### src/rtl/acum_diff.sv
// ---------------------------------------------------------------------------
// acum_diff
//
// Inverse of the running-sum accumulator. Each accepted accumulated value is
// differenced (modulo 2^NB_ACC) against the previously accepted one, which
// recovers the original sample. Results leave through a one-deep output
// register with a valid/ready handshake, one cycle after acceptance.
// Differences too large for the sample width saturate to all ones and set a
// sticky range error.
//
// Ports:
//   e_clk        clock, rising edge
//   e_reset      asynchronous active-high reset
//   e_acc        accumulated value from upstream
//   e_valid      e_acc valid
//   s_ready      block can accept e_acc this cycle
//   e_clear      synchronous restart: upstream accumulator went back to 0
//   s_data       recovered sample (NB_INPUT+1 bits)
//   s_valid      s_data valid
//   e_ready      downstream accepts s_data
//   s_range_err  sticky: a difference exceeded the sample range
//   s_count      number of completed output handshakes, wraps
//
// States:
//   ST_PRIME | waiting for the first value; it only loads the history
//   ST_RUN   | every accepted value produces a difference
// ---------------------------------------------------------------------------
module acum_diff #(
    parameter int NB_INPUT = 3,
    parameter int NB_ACC   = NB_INPUT + 4,
    parameter int NB_CNT   = 8,
    parameter bit PRIME_EN = 1'b1
) (
    input  logic                e_clk,
    input  logic                e_reset,
    input  logic [NB_ACC-1:0]   e_acc,
    input  logic                e_valid,
    output logic                s_ready,
    input  logic                e_clear,
    output logic [NB_INPUT:0]   s_data,
    output logic                s_valid,
    input  logic                e_ready,
    output logic                s_range_err,
    output logic [NB_CNT-1:0]   s_count
);

    localparam int NB_OUT = NB_INPUT + 1;
    // Largest difference that still fits in the recovered sample width.
    localparam logic [NB_ACC-1:0] MAX_SAMPLE = NB_ACC'((2 ** NB_OUT) - 1);

    typedef enum logic {
        ST_PRIME = 1'b0,
        ST_RUN   = 1'b1
    } state_t;

    state_t              state_q, state_d;
    logic [NB_ACC-1:0]   prev_q, prev_d;
    logic [NB_OUT-1:0]   data_q, data_d;
    logic                valid_q, valid_d;
    logic                err_q, err_d;
    logic [NB_CNT-1:0]   count_q, count_d;

    logic [NB_ACC-1:0]   diff;
    logic                ready_c;
    logic                accept;
    logic                emit;

    // -----------------------------------------------------------------------
    // State and datapath registers
    // -----------------------------------------------------------------------
    always_ff @(posedge e_clk or posedge e_reset) begin
        if (e_reset) begin
            if (PRIME_EN) begin
                state_q <= ST_PRIME;
            end else begin
                state_q <= ST_RUN;
            end
            prev_q  <= '0;
            data_q  <= '0;
            valid_q <= 1'b0;
            err_q   <= 1'b0;
            count_q <= '0;
        end else begin
            state_q <= state_d;
            prev_q  <= prev_d;
            data_q  <= data_d;
            valid_q <= valid_d;
            err_q   <= err_d;
            count_q <= count_d;
        end
    end

    // -----------------------------------------------------------------------
    // Next-state / handshake logic
    // -----------------------------------------------------------------------
    always_comb begin
        // Natural wrap of the subtraction gives the modular difference.
        diff    = e_acc - prev_q;
        emit    = valid_q & e_ready;

        // The output register frees up in the same cycle it is drained, so an
        // accept alongside an emit keeps one sample per clock.
        if (e_clear) begin
            ready_c = 1'b0;
        end else if (state_q == ST_PRIME) begin
            ready_c = 1'b1;
        end else begin
            ready_c = ~valid_q | e_ready;
        end
        accept  = e_valid & ready_c;

        state_d = state_q;
        prev_d  = prev_q;
        data_d  = data_q;
        valid_d = valid_q & ~emit;
        err_d   = err_q;
        count_d = count_q + NB_CNT'(emit);

        if (e_clear) begin
            // Upstream restarted from zero: history follows, any pending
            // sample is dropped; the emitted-sample count is kept.
            state_d = ST_RUN;
            prev_d  = '0;
            valid_d = 1'b0;
            err_d   = 1'b0;
        end else if (accept) begin
            prev_d = e_acc;
            case (state_q)
                ST_PRIME: begin
                    state_d = ST_RUN;
                end
                ST_RUN: begin
                    valid_d = 1'b1;
                    if (diff > MAX_SAMPLE) begin
                        data_d = '1;
                        err_d  = 1'b1;
                    end else begin
                        data_d = diff[NB_OUT-1:0];
                    end
                end
                default: begin
                    state_d = ST_RUN;
                end
            endcase
        end
    end

    assign s_ready     = ready_c;
    assign s_data      = data_q;
    assign s_valid     = valid_q;
    assign s_range_err = err_q;
    assign s_count     = count_q;

endmodule

### config.mk
export PLATFORM = asap7
export DESIGN_NAME = acum_diff
export DESIGN_NICKNAME = d
export VERILOG_FILES = /design/src/rtl/acum_diff.sv
export SDC_FILE = /design/constraint.sdc
export NUM_CORES = 1
export LEC_CHECK = 0
export BUFFER_PORTS_ARGS = -buffer_cell BUFx2_ASAP7_75t_R
export CORE_ASPECT_RATIO = 0.8
export CORE_MARGIN = 1.2
export CORE_UTILIZATION = 56
export CORNER = TC
export DETAILED_ROUTE_END_ITERATION = 10
export GPL_TIMING_DRIVEN = 0
export HOLD_SLACK_MARGIN = 2.0
export PLACE_DENSITY = 0.81
export SLEW_MARGIN = 25
export SYNTH_ARGS = -nofsm -noshare
export SYNTH_HDL_FRONTEND = slang
export SYNTH_SLANG_ARGS = --single-unit
### constraint.sdc
# times in ps, capacitances in fF
create_clock -name e_clk -period 335 [get_ports e_clk]
set_input_delay 33.5 -clock e_clk [delete_from_list [all_inputs] [get_ports e_clk]]
set_output_delay 33.5 -clock e_clk [all_outputs]
set_load 0.5 [all_outputs]
### Word-level counts from Yosys, hierarchy flattened

Cells that the tools add are included.

* register bits after elaboration: 22
* output and inout bits: 15

* $add $sub $neg: 2
* muxes and demuxes: 14
* bitwise logic cells: 7
* order comparisons: 1
* reduce and logical (&&, ||, !) cells: 5

Operators by type and width (number)
* $mux W7: 2
* $mux W1: 11
* $add A8 B1 Y8: 1
* $gt A7 B4 Y1 const B: 1
* $sub A7 B7 Y7: 1
* $reduce_and A3 Y1: 2
* $reduce_bool A2 Y1: 3
* $mux W4: 1
* $and A1 B1 Y1: 3
* $not A1 Y1: 3
* $or A1 B1 Y1: 1

### Depth between registers and ports, before layout

Gate-level depths: netlist of the first run.

* depth after elaboration: 7
* mapped depth: 8
* gate-level depth less buffers: 8

### Worst setup path after synthesis of the first run

No wires, ideal clock.

* kind: register -> register
* from: reg prev_q[0]
* to: reg data_q[0], in the netlist s_data[0]
* arrival: 298.7 ps
* period minus slack after synthesis: 317.8 ps
* path buffers: 0
* slack: 17.2 ps
* required time: 315.9 ps
* stages on the path, launching flop included: 9
* path through: DFFASRHQNx1 OR2x2 FAx1 INVx1 AO21x1 AO221x1 NAND3x1 AO221x1 OA31x2

* word-level cells in the longest chain between the ends: 3

RTL lines
* from (decl): RTL line 57 `logic [NB_ACC-1:0] prev_q, prev_d;`
* from (signal assigned): RTL line 85 `prev_q <= prev_d;`
* $sub A7 B7 Y7 *: RTL line 98 `diff = e_acc - prev_q;`
* $gt A7 B4 Y1: RTL line 134 `if (diff > MAX_SAMPLE) begin`
* $mux W4 *: RTL line 134
* to (signal assigned): RTL line 86 `data_q <= data_d;`
* to (decl): RTL line 58 `logic [NB_OUT-1:0] data_q, data_d;`

Mark *: on every way between the ends. The rest lies on a longest branch, timed or not.
A chain may end at the register's enable or synchronous reset.

### Worst setup path in the final report of the first run

* from: reg prev_q[1]
* to: reg data_q[0], in the netlist s_data[0]

* word-level cells in the longest chain between the ends: 3

RTL lines (RTL line)
* $sub A7 B7 Y7: 98
* $gt A7 B4 Y1: 134
* $mux W4: 134

No other way between the ends.

==> flow_summary.yaml, run 1 <==
timing:
  max-slew-margin-rel_pct: 40.3
  setup-tns-final_ps: 0
  worst_pin_slew_ps: 191
  rsz0062_at_grt: "no"
  setup_violations: 0
  drv_slew: 0
  fin_skew_ps: 3.54
  worst_slack_ps: 8.64
  fmax_mhz: 3060
  hold_slack_ps: 5.91
  hold_viol_final: 0
  fin_crit_sh_pct: 97.4
  finalCriticalPeriod_ps: 326
cts:
  path_clk_slew_ps: 34
  clock-root-buffer: "BUFx2"
  numClockSinks: 22
  cts_tree: "done"
  numCtsBuffers: 3
  htree_levels: 1
  ctsLongestPathBuffers: 2
  insertion_delay_ps: 47
critical_path:
  r2r_slack_ps: 9
  rr_endpoint: "s_data[0]"
  critPathMaxFanout: 4
  critical_path_arrival_ps: 358
  reg2reg_from: "prev_q[1]"
  startpoint: "prev_q[1]"
  crit_required_ps: 367
  rr_worst_depth: 7
  cp-start-kind: "flop"
  critical_path_class: "flop to flop"
  endpoint_kind: "flop"
grt:
  grt_use_m2_pct: 13.2
  grt_most_used_layer: "M2"
  grt_pass1_wl_microns: 565
  gr-total-overflow: 0
  grt_pass1_vias: 1351
  grt_use_total_pct: 5.92
  grt_max_degree: 23
  grt.m4_usage_pct: 2.10
  gr-usage-m3_pct: 11.9
outcome:
  status: "finished clean"
layout:
  fin_util_pct: 71.6
  area_delta_synth_final_pct: 20.3
  antenna_cells: 0
  final_cell_mix: "31 x BUFx2, 24 x INVx1, 22 x DFFASRHQNx1, 22 x TIEHIx1, 12 x OA21x2"
  layout_commonest_cell: "BUFx2"
  drive_gt1_share_pct: 43.6
  nNetsFinal: 203
die:
  start_util_pct: 59.5
  pin_count: 27
  num_rows: 19
  die_h_microns: 7.80
  die_w_microns: 9.15
  fp.dieArea_sq_um: 71.4
  core-area_sq_um: 34.4
placed_design:
  gp_congestion: 0.526
  dp_hpwl_microns: 271
  place_ws_ps: 1.64
  port_buffers: 24
synth:
  yosysWarnings: 1
  avgSynthCellArea_sq_um: 0.148
  synth_seq_cells: 22
  mappedNetlistArea_sq_um: 20.4
  ys_seq_area_share_pct: 40.8
  syn_inst: 138
  synth_cell_types: 25
detailed_routing:
  first_pass_iters: 3
  vias_per_cell: 6.06
  antenna_left: 0
  vias: 1369
  drtIter0Drc: 25
  routed_wl_microns: 336
  avgRoutedWirePerCell_microns: 1.49
  drc: 0
hold_path:
  hold_class: "input pin to flop"
  whs_path_depth: 2
  holdPathEnd: "prev_q[6]"
  hold_start: "e_acc[6]"
pwr:
  p_per_area_mw_per_mm2: 9000
  power.leakage_uw: 0.0158
  vdd.ir_drop.worst_uv: 2130
run:
  drv_cap: 0
==> sequential cells by signal, indices dropped and copies added, names as in the netlist <==
register and count:
s_count 8, s_data 4, s_valid 1, s_range_err 1
prev_q 7, state_q 1
==> power breakdown <==
| group | internal (uW) | switching [uW] | total, uW | leakage (uW) |
|---|---|---|---|---|
| Sequential | 84.9 | 13.9 | 98.8 | 0.00395 |
| Clock | 9.40 | 22.0 | 31.4 | 0.000205 |
| Combinational | 51.9 | 39.1 | 91.0 | 0.0116 |
==> worst max-delay path, stage by stage, from the launching register on <==
cell,delay [ps]
DFFASRHQNx1,84
FAx1,44
INVx1,21
AO21x1,29
AO221x1,36
NAND3x1,17
AO221x1,44
OA31x2,35
==> routing by layer <==
metal	part of all wire (%)	wire, microns	vias up
M7	0	0	-
M6	0	0	0
M5	3.3	11	0
M4	9.8	33	12
M3	48	162	85
M2	38	128	736
M1	-	-	536
==> cells by family after synthesis <==
kind of cell / count (synthesis) / synth area share (%)
flops: 22 / 40.8
compound gates: 40 / 25.1
fa+ha+maj: 4 / 2.93
xor+xnor: 13 / 10.2
buf+inv: 29 / 7.64
other cells: 1 / 0.214
simple gates: 29 / 13.1
==> what timing repair did <==
item / CTS / global route
setup endpoints to repair: 3 / 0
hold endpoints to repair: 0 / 1
resized for setup: 0 / 0
hold buffers: 0 / 1
setup buffers: 1 / 0
==> worst max path at each step <==
stage	depth (start not counted)	endpoint	slack [ps]
after floorplan	8	s_data[0]	17
after global placement	8	s_data[2]	6
after detailed placement	8	s_data[2]	2
after CTS	7	s_data[2]	10
after global routing	7	s_data[0]	0.3
final	7	s_data[0]	9
==> cell usage after synthesis <==
cell type	instances	area [sq um]
NOR2x1	1	0.0875
OR3x1	5	0.437
NAND3x1	1	0.160
XNOR2x2	11	1.76
AOI211x1	2	0.350
OA211x2	3	0.350
OAI21x1	9	1.05
XOR2x2	2	0.321
OA21x2	12	1.22
BUFx6f	2	0.292
NAND2x1	7	0.612
AO211x2	1	0.233
OR2x2	5	0.437
OA31x2	4	0.875
MAJx2	3	0.394
OA222x2	1	0.175
AND2x2	6	0.525
FAx1	1	0.204
AO21x1	5	0.437
INVx1	24	1.05
BUFx2	3	0.219
OR4x1	4	0.408
TIEHIx1	1	0.0437
AO221x1	3	0.437
DFFASRHQNx1	22	8.34
==> stage by stage <==
step | power [uW] | cells | area, sq um
after detailed placement | 192 | 221 | 24.2
final | 221 | 226 | 24.6
after floorplan | 169 | 159 | 21.3
after CTS | 222 | 225 | 24.5
after global placement | 189 | 221 | 24.2
after global routing | 231 | 226 | 24.6
==> area by class of cell <==
class / count / area [sq um]
sequential: 22 / 8.34
inverter: 24 / 1.05
fill: 195 / 9.77
multi-input combinational: 86 / 10.5
tap: 38 / 1.11
buffer: 5 / 0.510
tie: 22 / 0.962
timing repair buffer: 26 / 1.91
clock buffer: 3 / 0.219
(Power assumes the default switching activity.)
==> run 2: changes to the inputs <==
CORE_ASPECT_RATIO = unset   (was 0.8)
==> run 2 against run 1 <==
Routed wire length grew 2.1%. Sequential power about the same. Global-route usage grew 0.49 points. Non-clock buffer count increased by 2. Power up 2.4%. Sequential share of layout area decreased by 0.50 points. Clock power grew 13%. Critical path depth up 1.
==> flow_summary.yaml, run 2 (synthesis gave the netlist of run 1 again) <==
grt:
  grt_max_degree: 23
  grt_pass1_vias: 1408
  gr-total-overflow: 0
  grt_use_total_pct: 6.41
  grt_pass1_wl_microns: 583
detailed_routing:
  vias: 1386
  drc: 0
  avgRoutedWirePerCell_microns: 1.47
  antenna_left: 0
  first_pass_iters: 2
  routed_wl_microns: 343
  vias_per_cell: 5.95
  drtIter0Drc: 53
run:
  drv_cap: 0
outcome:
  status: "finished clean"
critical_path:
  crit_family: "compound AO/OA/AOI/OAI gates"
  critical_path_arrival_ps: 354
  critPathMaxFanout: 4
  endpoint_kind: "flop"
  rr_worst_depth: 8
  critPathBufInv: 1
  rr_endpoint: "s_data[0]"
  crit_slowest_cell: "DFFASRHQNx1"
  critical_path_class: "flop to flop"
  slowest_delay_ps: 67
  cp-start-kind: "flop"
  crit_required_ps: 369
  r2r_slack_ps: 14
  reg2reg_from: "prev_q[0]"
  crit_chain: "OR2x2 -> FAx1 -> INVx1 -> AO21x1 -> AO221x1 -> NAND3x1 -> AO221x2 -> OA31x2"
timing:
  fmax_mhz: 3120
  fin_crit_sh_pct: 95.7
  finalCriticalPeriod_ps: 321
  hold_viol_final: 0
  setup-tns-final_ps: 0
  worst_pin_slew_ps: 186
  max-slew-margin-rel_pct: 41.9
  rsz0062_at_grt: "no"
  fin_skew_ps: 5.20
  setup_violations: 0
  drv_slew: 0
pwr:
  vdd.ir_drop.worst_uv: 2720
  p_per_area_mw_per_mm2: 9080
  power.leakage_uw: 0.0161
cts:
  clock-root-buffer: "BUFx2"
  insertion_delay_ps: 50
  ctsLongestPathBuffers: 2
  htree_levels: 1
  numCtsBuffers: 3
  numClockSinks: 22
  cts_tree: "done"
  path_clk_slew_ps: 41
placed_design:
  dp_hpwl_microns: 276
  port_buffers: 24
  placed_area_sq_um: 24.3
  gp_congestion: 0.509
layout:
  area_delta_synth_final_pct: 22.1
  largest_reg_flops: 8
  drive_gt1_share_pct: 45.0
  final_cell_mix: "32 x BUFx2, 24 x INVx1, 22 x DFFASRHQNx1, 22 x TIEHIx1, 12 x OA21x2"
  layout_commonest_cell: "BUFx2"
  nNetsFinal: 205
  post-route-cell-area_sq_um: 24.9
  nFillCells: 168
  antenna_cells: 0
die:
  fp.dieArea_sq_um: 71.2
  die_h_microns: 8.44
  core-area_sq_um: 34.0
  num_rows: 21
  start_util_pct: 60.1
  pin_count: 27
  die_w_microns: 8.44
hold_path:
  holdPathEnd: "prev_q[0]"
  whs_path_depth: 2
  hold_start: "e_acc[0]"
  hold_class: "input pin to flop"
-- run 2: cell count changes in the layout (fill, tap and decap cells not counted) --
cell | previous run | this run
AO221x1 | 3 | 2
BUFx3 | 1 | 2
INVx3 | 0 | 1
AO221x2 | 0 | 1
BUFx2 | 31 | 32
-- run 2: routing by layer --
metal	GRT usage, %	wire length (microns)	up-vias
M1	-	-	541
M4	1.97	29	17
M3	13.1	172	62
M5	3.17	21	0
M2	13.3	120	766
M6	0	0	0
M7	0	0	-
-- run 2: power breakdown --
part	switching [uW]	leakage [uW]	internal [uW]
Clock	24.9	0.000281	10.6
Combinational	39.4	0.0119	52.7
Sequential	14.1	0.00395	84.7
-- run 2: through the flow --
step | total power [uW] | hold WS [ps] | utilization, % | setup WS (ps) | instances
after floorplan | 169 | 44.2 | - | 17.2 | 159
after global placement | 189 | 62.4 | 71.6 | 5.92 | 225
after CTS | 226 | 2.54 | 72.9 | 6.15 | 231
after global routing | 235 | 2.07 | 73.4 | 2.47 | 233
final | 227 | 3.75 | 73.4 | 14.5 | 233
after detailed placement | 192 | 62.4 | 71.6 | -0.902 | 225
-- run 2: worst max-delay path by stage --
stage,endpoint,cells after the start,startpoint
after detailed placement,s_data[0],8,prev_q[0]
after global placement,s_data[2],8,prev_q[0]
final,s_data[0],8,prev_q[0]
after CTS,s_data[0],7,prev_q[1]
after floorplan,s_data[0],8,prev_q[0]
after global routing,s_data[0],8,prev_q[0]
-- run 2: layout make-up --
cell class	count	area, sq um	share of cell area, %
tie	22	0.962	3.86
timing repair buffer	28	2.07	8.30
inverter	24	1.05	4.21
buffer	5	0.510	2.05
clock buffer	3	0.219	0.877
multi-input combinational	86	10.5	42.1
sequential	22	8.34	33.4
clock inverter	1	0.0729	0.292
tap	42	1.22	4.91
-- run 2: what timing repair did --
item,4_1_cts,5_1_grt
setup buffers,1,1
resized for setup,0,1
hold buffers,1,1
pin swaps,0,1
setup endpoints to repair,3,3
hold endpoints to repair,1,1
==> run 3: changes to the inputs <==
PLACE_DENSITY = 0.85   (was 0.81)
==> run 3 against run 2 <==
First-iteration DRC count shrank 66%. Non-clock buffer count is the same. Design area is essentially flat. Count of clock-buffer cells in the layout is the same. Combinational power shrank 0.4%. Hold slack gained 0.60 ps. Sequential cell count is the same. Largest power group unchanged. Highest routed layer unchanged.
==> flow_summary.yaml, run 3 (synthesis gave the netlist of run 1 again) <==
detailed_routing:
  m4_length_microns: 30
  drc: 0
  avgRoutedWirePerCell_microns: 1.45
  vias: 1359
  drtIter0Drc: 18
  antenna_left: 0
  routed_wl_microns: 338
  vias_per_cell: 5.83
  dr_wl_m3_microns: 163
  first_pass_iters: 2
  m2Wirelength_microns: 125
timing:
  worst_pin_slew_ps: 189
  worst_slack_ps: 9.47
  setup-tns-final_ps: 0
  setup_violations: 0
  fin_skew_ps: 4.63
  rsz0062_at_grt: "no"
  hold_viol_final: 0
  fin_crit_sh_pct: 97.2
  max-slew-margin-rel_pct: 41.1
  finalCriticalPeriod_ps: 326
  drv_slew: 0
  fmax_mhz: 3070
pwr:
  p_per_area_mw_per_mm2: 9080
  power_uw: 226
  power.leakage_uw: 0.0160
  vdd.ir_drop.worst_uv: 2600
layout:
  layout_commonest_cell: "BUFx2"
  instances_no_fill: 233
  regArea_sq_um: 8.34
  final_cell_mix: "32 x BUFx2, 24 x INVx1, 22 x DFFASRHQNx1, 22 x TIEHIx1, 12 x OA21x2"
  nFillCells: 182
  drive_gt1_share_pct: 44.5
  antenna_cells: 0
  largest_reg_flops: 8
  area_delta_synth_final_pct: 22.1
  nNetsFinal: 205
  multiInputGateArea_sq_um: 10.5
die:
  die_h_microns: 8.44
  start_util_pct: 60.1
  die_w_microns: 8.44
  num_rows: 21
  fp.dieArea_sq_um: 71.2
  pin_count: 27
  core-area_sq_um: 34.0
hold_path:
  hold_class: "input pin to flop"
  hold_start: "e_acc[5]"
cts:
  clock-root-buffer: "BUFx2"
  ctsLongestPathBuffers: 2
  numClockSinks: 22
  htree_levels: 1
  numCtsBuffers: 3
  ctsResizeCount: 0
  insertion_delay_ps: 50
  path_clk_slew_ps: 41
  cts_tree: "done"
critical_path:
  critPathMaxFanout: 4
  cp-start-kind: "flop"
  endpoint_kind: "flop"
  crit_required_ps: 369
  startpoint: "prev_q[1]"
  reg2reg_from: "prev_q[1]"
  critical_path_class: "flop to flop"
  critical_path_arrival_ps: 360
grt:
  grt_pass1_vias: 1336
  grt_pass1_wl_microns: 570
  grt_use_total_pct: 6.30
  grt_max_degree: 23
  gr-total-overflow: 0
run:
  drv_cap: 0
placed_design:
  place_ws_ps: 0.609
  gp_congestion: 0.511
  dp_hpwl_microns: 267
  port_buffers: 24
  dp_cells: 225
outcome:
  status: "finished clean"
run 3: cell types whose count changed in the layout (fill, tap and decap cells not counted):
cell,before,now
AO221x1,2,3
AO221x2,1,0
run 3: final timing paths:
path | endpoint | slack (ps) | depth (start not counted)
worst min register to register | prev_q[6] | 73 | 2
worst max-delay path | s_data[0] | 9 | 7
worst min-delay path | prev_q[5] | 4 | 2
max in group asynchronous | s_count[1] | 277 | 2
min in group asynchronous | prev_q[1] | 25 | 2
worst max register to register | s_data[0] | 9 | 7
run 3: cell type report:
type,count,area share (%)
multi-input cells,86,42.0
repair buffers,28,8.30
well taps,42,4.91
clock buffers,3,0.877
tie cells,22,3.86
inverters,24,4.21
plain buffers,5,2.05
clock inverters,1,0.292
flip-flops and latches,22,33.5
run 3: timing repair:
action | in CTS | in global routing
setup endpoints to repair | 4 | 2
hold buffers | 2 | 0
endpoints found under the hold margin | 2 | 0
setup buffers | 1 | 1
run 3: stage by stage:
stage	utilization [%]	hold WS, ps	instance area, sq um
finish	73.4	4.35	24.9
global route	73.4	2.87	24.9
CTS	73.1	3.04	24.8
detailed placement	71.6	63.0	24.3
global placement	71.6	62.4	24.3
floorplan	-	44.2	21.3
run 3: critical path, cell delays in order (launching register included):
cell	delay [ps]
DFFASRHQNx1	84
FAx1	43
INVx1	21
AO21x1	29
AO221x1	36
NAND3x1	17
AO221x1	45
OA31x2	35
run 3: routing by layer:
metal | GRT usage (%) | up-vias | share of wire (%)
M1 | - | 541 | -
M2 | 13.6 | 732 | 37
M3 | 12.5 | 70 | 48
M4 | 1.97 | 16 | 8.9
M5 | 2.99 | 0 | 5.3
M6 | 0 | 0 | 0
M7 | 0 | - | 0
run 3: power by group:
| group | internal, uW | switching [uW] |
|---|---|---|
| clock | 10.6 | 25.4 |
| sequential | 84.8 | 14.0 |
| combinational | 52.5 | 39.2 |
| total | 148 | 78.6 |
